[src/rtl/lock_pkg.sv]
// Shared definitions for the electronic lock: state encoding, default
// parameters, counter widths and a BCD validity helper.
package lock_pkg;

  typedef enum logic [1:0] {
    ST_LOCKED  = 2'd0,
    ST_OPEN    = 2'd1,
    ST_LOCKOUT = 2'd2
  } lock_state_e;

  localparam logic [15:0] DEFAULT_CODE_C     = 16'h1234;
  localparam int unsigned MAX_ATTEMPTS_C     = 3;
  localparam int unsigned LOCKOUT_CYCLES_C   = 30;
  localparam int unsigned OPEN_CYCLES_C      = 10;

  // Failure counter must hold MAX_ATTEMPTS up to 7.
  localparam int unsigned ATTEMPTS_W = 3;
  localparam int unsigned TIMER_W    = 8;

  // True when every nibble of a {bcd3,bcd2,bcd1,bcd0} word is a decimal digit.
  function automatic logic code_is_bcd(input logic [15:0] code);
    return (code[3:0]   <= 4'd9) && (code[7:4]   <= 4'd9) &&
           (code[11:8]  <= 4'd9) && (code[15:12] <= 4'd9);
  endfunction

endpackage

[src/rtl/rise_detect.sv]
// Rising-edge detector for a debounced button level: registers the level once
// and flags the cycle where the level is high and the registered copy is low.
module rise_detect (
  input  logic clk_slow,
  input  logic rst_n,
  input  logic i_level,
  output logic o_pulse
);

  logic r_level_q;

  always_ff @(posedge clk_slow or negedge rst_n) begin
    if (!rst_n) begin
      r_level_q <= 1'b0;
    end else begin
      // NOTE: clocked state uses <= so every flop samples pre-edge values;
      // a blocking = here would make ordering between blocks matter.
      r_level_q <= i_level;
    end
  end

  // Combinational so the controller acts on the very edge that first sees the press.
  assign o_pulse = i_level & ~r_level_q;

endmodule

[src/rtl/lock_controller.sv]
// Code check and access-state stage of the electronic lock: compares entered
// BCD digits with the stored code, counts failures, times lockout and open.
module lock_controller
  import lock_pkg::*;
#(
  parameter logic [15:0] DEFAULT_CODE   = DEFAULT_CODE_C,
  parameter int unsigned MAX_ATTEMPTS   = MAX_ATTEMPTS_C,
  parameter int unsigned LOCKOUT_CYCLES = LOCKOUT_CYCLES_C,
  parameter int unsigned OPEN_CYCLES    = OPEN_CYCLES_C
) (
  input  logic                  clk_slow,
  input  logic                  rst_n,
  input  logic [3:0]            bcd0,
  input  logic [3:0]            bcd1,
  input  logic [3:0]            bcd2,
  input  logic [3:0]            bcd3,
  input  logic                  btn_submit,
  input  logic                  btn_set,
  output logic                  unlocked,
  output logic                  alarm,
  output logic [ATTEMPTS_W-1:0] attempts_left,
  output logic [TIMER_W-1:0]    time_left,
  output logic                  code_saved,
  output logic                  set_error
);

  localparam logic [ATTEMPTS_W-1:0] MAX_A     = ATTEMPTS_W'(MAX_ATTEMPTS);
  localparam logic [TIMER_W-1:0]    OPEN_T    = TIMER_W'(OPEN_CYCLES);
  localparam logic [TIMER_W-1:0]    LOCKOUT_T = TIMER_W'(LOCKOUT_CYCLES);

  logic w_submit_evt;
  logic w_set_evt;

  rise_detect u_submit_edge (
    .clk_slow (clk_slow),
    .rst_n    (rst_n),
    .i_level  (btn_submit),
    .o_pulse  (w_submit_evt)
  );

  rise_detect u_set_edge (
    .clk_slow (clk_slow),
    .rst_n    (rst_n),
    .i_level  (btn_set),
    .o_pulse  (w_set_evt)
  );

  logic [15:0] w_entered;
  logic        w_entered_ok;

  assign w_entered    = {bcd3, bcd2, bcd1, bcd0};
  assign w_entered_ok = code_is_bcd(w_entered);

  lock_state_e               r_state;
  logic [TIMER_W-1:0]        r_time;
  logic [ATTEMPTS_W-1:0]     r_fails;
  logic [15:0]               r_code;
  logic                      r_unlocked;
  logic                      r_alarm;
  logic [ATTEMPTS_W-1:0]     r_attempts_left;
  logic                      r_code_saved;
  logic                      r_set_error;

  lock_state_e               w_state_nxt;
  logic [TIMER_W-1:0]        w_time_nxt;
  logic [ATTEMPTS_W-1:0]     w_fails_nxt;
  logic [ATTEMPTS_W-1:0]     w_fails_inc;
  logic [15:0]               w_code_nxt;
  logic                      w_code_saved_nxt;
  logic                      w_set_error_nxt;

  // Saturating increment: the failure count never wraps past MAX_ATTEMPTS.
  assign w_fails_inc = (r_fails >= MAX_A) ? MAX_A : r_fails + 1'b1;

  always_comb begin
    // NOTE: every output of this block gets a default first, so no path
    // through the case below can leave a value unassigned and infer a latch.
    w_state_nxt      = r_state;
    w_time_nxt       = r_time;
    w_fails_nxt      = r_fails;
    w_code_nxt       = r_code;
    w_code_saved_nxt = 1'b0;
    w_set_error_nxt  = 1'b0;

    case (r_state)
      ST_LOCKED: begin
        w_time_nxt = '0;
        if (w_set_evt) begin
          w_set_error_nxt = 1'b1;
        end
        if (w_submit_evt) begin
          if (w_entered_ok && (w_entered == r_code)) begin
            w_state_nxt = ST_OPEN;
            w_time_nxt  = OPEN_T;
            w_fails_nxt = '0;
          end else begin
            w_fails_nxt = w_fails_inc;
            if (w_fails_inc >= MAX_A) begin
              w_state_nxt = ST_LOCKOUT;
              w_time_nxt  = LOCKOUT_T;
            end
          end
        end
      end

      // Submit relocks ahead of everything; expiry beats a same-edge set.
      ST_OPEN: begin
        if (w_submit_evt || (r_time <= TIMER_W'(1))) begin
          w_state_nxt = ST_LOCKED;
          w_time_nxt  = '0;
        end else begin
          w_time_nxt = r_time - 1'b1;
          if (w_set_evt) begin
            if (w_entered_ok) begin
              w_code_nxt       = w_entered;
              w_code_saved_nxt = 1'b1;
              w_time_nxt       = OPEN_T;
            end else begin
              w_set_error_nxt = 1'b1;
            end
          end
        end
      end

      ST_LOCKOUT: begin
        if (r_time <= TIMER_W'(1)) begin
          w_state_nxt = ST_LOCKED;
          w_time_nxt  = '0;
          w_fails_nxt = '0;
        end else begin
          w_time_nxt = r_time - 1'b1;
        end
      end

      default: begin
        w_state_nxt = ST_LOCKED;
        w_time_nxt  = '0;
        w_fails_nxt = '0;
      end
    endcase
  end

  always_ff @(posedge clk_slow or negedge rst_n) begin
    if (!rst_n) begin
      r_state         <= ST_LOCKED;
      r_time          <= '0;
      r_fails         <= '0;
      // NOTE: the code register is a single word with a defined power-up
      // value, so it resets with everything else rather than being left to RAM.
      r_code          <= DEFAULT_CODE;
      r_unlocked      <= 1'b0;
      r_alarm         <= 1'b0;
      r_attempts_left <= MAX_A;
      r_code_saved    <= 1'b0;
      r_set_error     <= 1'b0;
    end else begin
      r_state         <= w_state_nxt;
      r_time          <= w_time_nxt;
      r_fails         <= w_fails_nxt;
      r_code          <= w_code_nxt;
      r_unlocked      <= (w_state_nxt == ST_OPEN);
      r_alarm         <= (w_state_nxt == ST_LOCKOUT);
      r_attempts_left <= MAX_A - w_fails_nxt;
      r_code_saved    <= w_code_saved_nxt;
      r_set_error     <= w_set_error_nxt;
    end
  end

  assign unlocked      = r_unlocked;
  assign alarm         = r_alarm;
  assign attempts_left = r_attempts_left;
  assign time_left     = r_time;
  assign code_saved    = r_code_saved;
  assign set_error     = r_set_error;

endmodule

[config.mk]
export PLATFORM = asap7
export DESIGN_NAME = lock_controller
export DESIGN_NICKNAME = d
export VERILOG_FILES = /design/src/rtl/lock_pkg.sv /design/src/rtl/rise_detect.sv /design/src/rtl/lock_controller.sv
export SDC_FILE = /design/constraint.sdc
export NUM_CORES = 1
export LEC_CHECK = 0
export BUFFER_PORTS_ARGS = -buffer_cell BUFx2_ASAP7_75t_R
export CAP_MARGIN = 20
export CORE_MARGIN = 1
export CORE_UTILIZATION = 25
export CORNER = BC
export CTS_CLUSTER_SIZE = 12
export DETAILED_ROUTE_END_ITERATION = 8
export MAX_ROUTING_LAYER = M5
export SYNTH_ARGS = -nofsm -noshare
export SYNTH_HDL_FRONTEND = slang
export SYNTH_HIERARCHICAL = 1
export SYNTH_MINIMUM_KEEP_SIZE = 0
export SYNTH_SLANG_ARGS = --single-unit
[constraint.sdc]
# times in ps, capacitances in fF
create_clock -name clk_slow -period 458 [get_ports clk_slow]
set_input_delay 114.5 -clock clk_slow [delete_from_list [all_inputs] [get_ports clk_slow]]
set_output_delay 114.5 -clock clk_slow [all_outputs]
set_load 5 [all_outputs]
==> results.yml, run 1 <==
outcome:
  status: "finished, final reports clean"
critical_path:
  startpoint_type: "register"
  cp.required_ps: 344
  critPathMaxStageDelay_ps: 65
  worstReg2RegStart: "time_left[1]$_DFF_PN0_"
  worst_path_max_delay_cell: "DFFASRHQNx1"
  path_delay_family: "flip-flops"
  worstSetupPathType: "register to primary output"
  crit_path_max_fanout: 8
  end_kind: "primary output"
  arrival_ps: 146
  crit_chain: "INVx2 > BUFx2"
  critPathBufInv: 2
  critPathLaunch: "r_state[1]$_DFF_PN0_"
timing:
  setup_tns_ps: 0
  hold_viol_final: 0
  clock_skew_ps: 2.49
  tightest_slew_ps: 125
  min_period_ps: 260
  fmax_mhz: 3840
  fin_hold_ws_ps: 45.6
  max_slew_margin_pct: 60.9
  rsz0062_at_grt: "false"
  min_period_over_period_pct: 56.8
  drv_slew: 0
  finalSetupViolations: 0
clock_network:
  h-tree-depth: 2
  cts_tree: "done"
  clock_latency_ps: 41
  root_buffer: "BUFx4"
  path_clk_slew_ps: 16
  cts.sink_count: 35
  cts_buffers: 5
  cts_hold_buf: 0
  clk_path_buf_depth: 2
  post_cts.repair.setup_buffers: 0
  cts-resized-gates: 0
placement:
  gp_congestion: 0.601
  post-place-cells: 320
  hpwlAfterDp_microns: 389
  port_buffers: 34
die:
  dieArea_sq_um: 161
  placeableCoreArea_sq_um: 112
  die_w_microns: 12.7
  die_h_microns: 12.7
  rows: 39
  num_io_pins: 35
  initial_core_util_pct: 25.4
drt:
  drc_errors: 0
  first_pass_iters: 4
  vias: 1796
  postRouteAntennaNets: 0
  drtIter0Drc: 78
  vias_per_cell: 5.48
  wl_microns: 508
  wl_per_cell_microns: 1.55
power:
  switching_power_mw: 0.0787
  swShare_pct: 31.4
  clockPowerShare_pct: 34.7
  p_int_mw: 0.172
  pwr-share-comb_pct: 25.2
  peakVddDrop_mv: 1.94
  sequentialPowerShare_pct: 40.2
  powerDensity_nw_per_um2: 7210
  p_leak_nw: 19.0
grt:
  grt_max_degree: 36
  grt_pass1_vias: 1790
  overflow: 0
  gr-usage-all-layers_pct: 5.38
  grt_pass1_wl_microns: 865
cells_and_area:
  mostFrequentLayoutCells: "DFFASRHQNx1 (35), TIEHIx1 (35), BUFx2 (35), NOR2x1 (17)"
  layout.cells.non_filler: 328
  antenna_cells: 0
  drive_above_1_share_pct: 38.4
  area_growth_pct: 22.1
  fin_nets: 269
logic_synthesis:
  syn_inst: 181
  yosys.cell_types.count: 31
  ys_seq_area_share_pct: 46.5
  ys_ff_latch: 35
  synth_warnings: 34
  syn_area_sq_um: 28.5
  yosys-top-cells-area: "DFFASRHQNx1 (47%), XOR2x2 (9.0%), NOR2x1 (5.2%)"
  synth_top_area_share_pct: 46.5
  syn_area_per_cell_sq_um: 0.157
  yosysTopAreaCell: "DFFASRHQNx1"
run:
  max-cap-violations: 0
hold_path:
  min_path_type: "register to register"
  min-delay-start: "r_fails[0]$_DFF_PN0_"
==> worst paths after layout <==
kind,to,slack [ps],cells after the start
max in group asynchronous,r_code[5]$_DFFE_PN1P_,309,1
worst max register to register,time_left[1]$_DFF_PN0_,237,5
worst min register to register,r_fails[0]$_DFF_PN0_,46,1
min in group asynchronous,r_fails[0]$_DFF_PN0_,93,1
worst max-delay path,alarm,198,2
worst min-delay path,r_fails[0]$_DFF_PN0_,46,1
==> power groups by stage <==
stage	Combinational, mW	Clock, mW	Sequential [mW]
3_5_place_dp	0.0634	0	0.103
5_1_grt	0.0665	0.0920	0.101
4_1_cts	0.0637	0.0882	0.101
6_report	0.0632	0.0870	0.101
3_3_place_gp	0.0633	0	0.103
2_1_floorplan	0.0487	0	0.102
==> synthesized netlist by cell type, drive strengths merged <==
| cell type | number |
|---|---|
| AOI211 | 2 |
| AND5 | 2 |
| OR2 | 6 |
| DFFASRHQN | 35 |
| OAI22 | 1 |
| XOR2 | 16 |
| OAI21 | 4 |
| AOI21 | 4 |
| NAND2 | 9 |
| NAND3 | 1 |
| NOR2 | 17 |
| AND2 | 4 |
| OR3 | 2 |
| AND3 | 8 |
| AO31 | 1 |
| OA22 | 1 |
| INV | 17 |
| AO21 | 20 |
| TIEHI | 3 |
| AND4 | 10 |
| OA21 | 9 |
| XNOR2 | 4 |
| BUF | 5 |
==> final cells by class <==
type,instances,area (sq um)
repair buffers,34,2.48
flip-flops and latches,35,13.3
fillers,534,77.2
well taps,78,2.27
inverters,17,0.758
tie cells,35,1.53
multi-input cells,121,13.6
clock buffers,8,0.933
==> per-stage QoR <==
stage	setup slack (ps)	util [%]	cell area [sq um]	power, mW
detailed placement	156	30.2	33.9	0.167
floorplan	207	-	29.9	0.151
CTS	197	31.1	34.8	0.253
global placement	159	30.2	33.9	0.166
finish	198	31.1	34.8	0.251
global route	193	31.1	34.8	0.260
==> flip-flops by register name, indices dropped and copies added, names as in the netlist <==
signal	cells
u_submit_edge/r_level_q	1
unlocked	1
u_set_edge/r_level_q	1
r_code	16
code_saved	1
r_state	1
r_fails	2
attempts_left	3
set_error	1
time_left	8
==> kinds of logic after synthesis <==
logic type | Yosys count | synth area share [%]
simple gates | 59 | 20.2
compound gates | 42 | 16.2
flops | 35 | 46.5
buf+inv | 22 | 5.37
xor+xnor | 20 | 11.3
other cells | 3 | 0.460
==> per-layer routing <==
| layer | share of wire (%) | routed length, microns | GRT usage, % | vias up |
|---|---|---|---|---|
| M7 | 0 | 0 | - | - |
| M6 | 0 | 0 | - | 0 |
| M5 | 4.3 | 22 | 1.65 | 0 |
| M4 | 4.5 | 23 | 1.23 | 25 |
| M3 | 45 | 231 | 7.62 | 65 |
| M2 | 45 | 231 | 9.84 | 1004 |
| M1 | - | - | - | 702 |
No activity file was read; power rests on OpenSTA's default activity.
==> run 2, diff against run 1 <==
Clock period 458 ps to 260 ps, I/O delays scaled along.
==> run 2 against run 1 <==
Critical path depth unchanged. Clock skew decreased by 0.059 ps. Routed wire length up 1.8%. Clock power is 74% higher. Die area stayed put. Cell count grew 0.61%. First-iteration DRC count is 56% lower. Register-to-register slack lost 190 ps. Largest power group unchanged.
==> results.yml, run 2 (synthesized netlist as in run 1, its figures left out) <==
outcome:
  status: "finished, final reports clean"
cells_and_area:
  area_growth_pct: 23.0
  mostFrequentLayoutCells: "DFFASRHQNx1 (35), TIEHIx1 (35), BUFx2 (35), NOR2x1 (17)"
  antenna_cells: 0
  largest_register_ff_count: 16
  num-fill-cells: 544
  fin_area_sq_um: 35.1
  regMostFlops: "r_code"
  fin_nets: 271
  drive_above_1_share_pct: 38.9
clock_network:
  h-tree-depth: 2
  cts_hold_buf: 0
  path_clk_slew_ps: 16
  root_buffer: "BUFx4"
  cts_buffers: 5
  clk_path_buf_depth: 2
  post_cts.repair.setup_buffers: 0
  clock_latency_ps: 41
  cts.sink_count: 35
  cts_tree: "done"
  cts-resized-gates: 0
drt:
  drtIter0Drc: 34
  postRouteAntennaNets: 0
  wl_microns: 517
  first_pass_iters: 4
  drc_errors: 0
  wl_m4_microns: 23
  wl_m2_microns: 231
  m3_length_microns: 242
  wl_per_cell_microns: 1.57
  vias_per_cell: 5.52
  vias: 1820
timing:
  min_period_ps: 210
  fmax_mhz: 4750
  tightest_slew_ps: 104
  setup_tns_ps: 0
  clock_skew_ps: 2.43
  rsz0062_at_grt: "false"
  min_period_over_period_pct: 80.9
  fin_hold_ws_ps: 23.2
  drv_slew: 0
  hold_viol_final: 0
  max_slew_margin_pct: 67.6
  finalSetupViolations: 0
run:
  max-cap-violations: 0
grt:
  grt_pass1_wl_microns: 871
  grt_pass1_vias: 1779
  gr-usage-all-layers_pct: 5.39
  grt_max_degree: 30
  overflow: 0
die:
  placeableCoreArea_sq_um: 112
  rows: 39
  dieArea_sq_um: 161
  num_io_pins: 35
  initial_core_util_pct: 25.4
  die_h_microns: 12.7
  die_w_microns: 12.7
critical_path:
  arrival_ps: 145
  worstSetupPathType: "register to primary output"
  cp.required_ps: 195
  ff2ff_setup_slack_ps: 51
  end_kind: "primary output"
  startpoint_type: "register"
  crit_path_max_fanout: 8
placement:
  hpwlAfterDp_microns: 416
  place_area_sq_um: 34.1
  port_buffers: 34
  gp_congestion: 0.603
power:
  peakVddDrop_mv: 2.90
  p_leak_nw: 19.3
  powerDensity_nw_per_um2: 12600
  p_total_mw: 0.442
hold_path:
  min_path_type: "primary input to register"
run 2: changes by cell type in the layout (fill, tap and decap cells not counted), sizes merged:
cell,change
BUF,+2
run 2: layout make-up:
type                       instances  area [sq um]  share of cell area [%]
sequential                        35          13.3                    37.9
timing repair buffer              36          2.71                    7.74
tie                               35          1.53                    4.37
clock buffer                       8         0.933                    2.66
multi-input combinational        121          13.6                    38.7
tap                               78          2.27                    6.49
inverter                          17         0.758                    2.16
run 2: worst paths after layout:
kind / start / endpoint / cells past startpoint
worst max-delay path: r_state[1]$_DFF_PN0_ / alarm / 2
worst min-delay path: btn_set / u_set_edge/r_level_q$_DFF_PN0_ / 1
worst max register to register: time_left[6]$_DFF_PN0_ / r_code[10]$_DFFE_PN0P_ / 6
worst min register to register: r_fails[0]$_DFF_PN0_ / r_fails[0]$_DFF_PN0_ / 1
max in group asynchronous: rst_n / time_left[6]$_DFF_PN0_ / 2
min in group asynchronous: rst_n / r_fails[0]$_DFF_PN0_ / 1
run 2: through the flow:
stage | util [%] | worst slack (ps) | cells
finish | 31.3 | 49.6 | 330
global route | 31.3 | 42.2 | 330
CTS | 31.3 | 47.8 | 330
detailed placement | 30.5 | 32.9 | 322
global placement | 30.5 | 35.0 | 322
floorplan | - | 58.1 | 213
run 2: critical path, stage by stage, from the launching register on:
cell and delay, ps:
DFFASRHQNx1 65, INVx2 16, BUFx2 22
run 2: power by group:
part,internal [mW],switching (mW)
Combinational,0.0514,0.0614
Clock,0.0852,0.0661
Sequential,0.167,0.0103
run 2: per-layer routing:
layer | share of wire, % | GRT usage (%) | vias up
M7 | 0 | - | -
M6 | 0 | - | 0
M5 | 3.7 | 1.44 | 0
M4 | 4.4 | 1.28 | 20
M3 | 47 | 7.86 | 73
M2 | 45 | 9.74 | 1021
M1 | - | - | 706
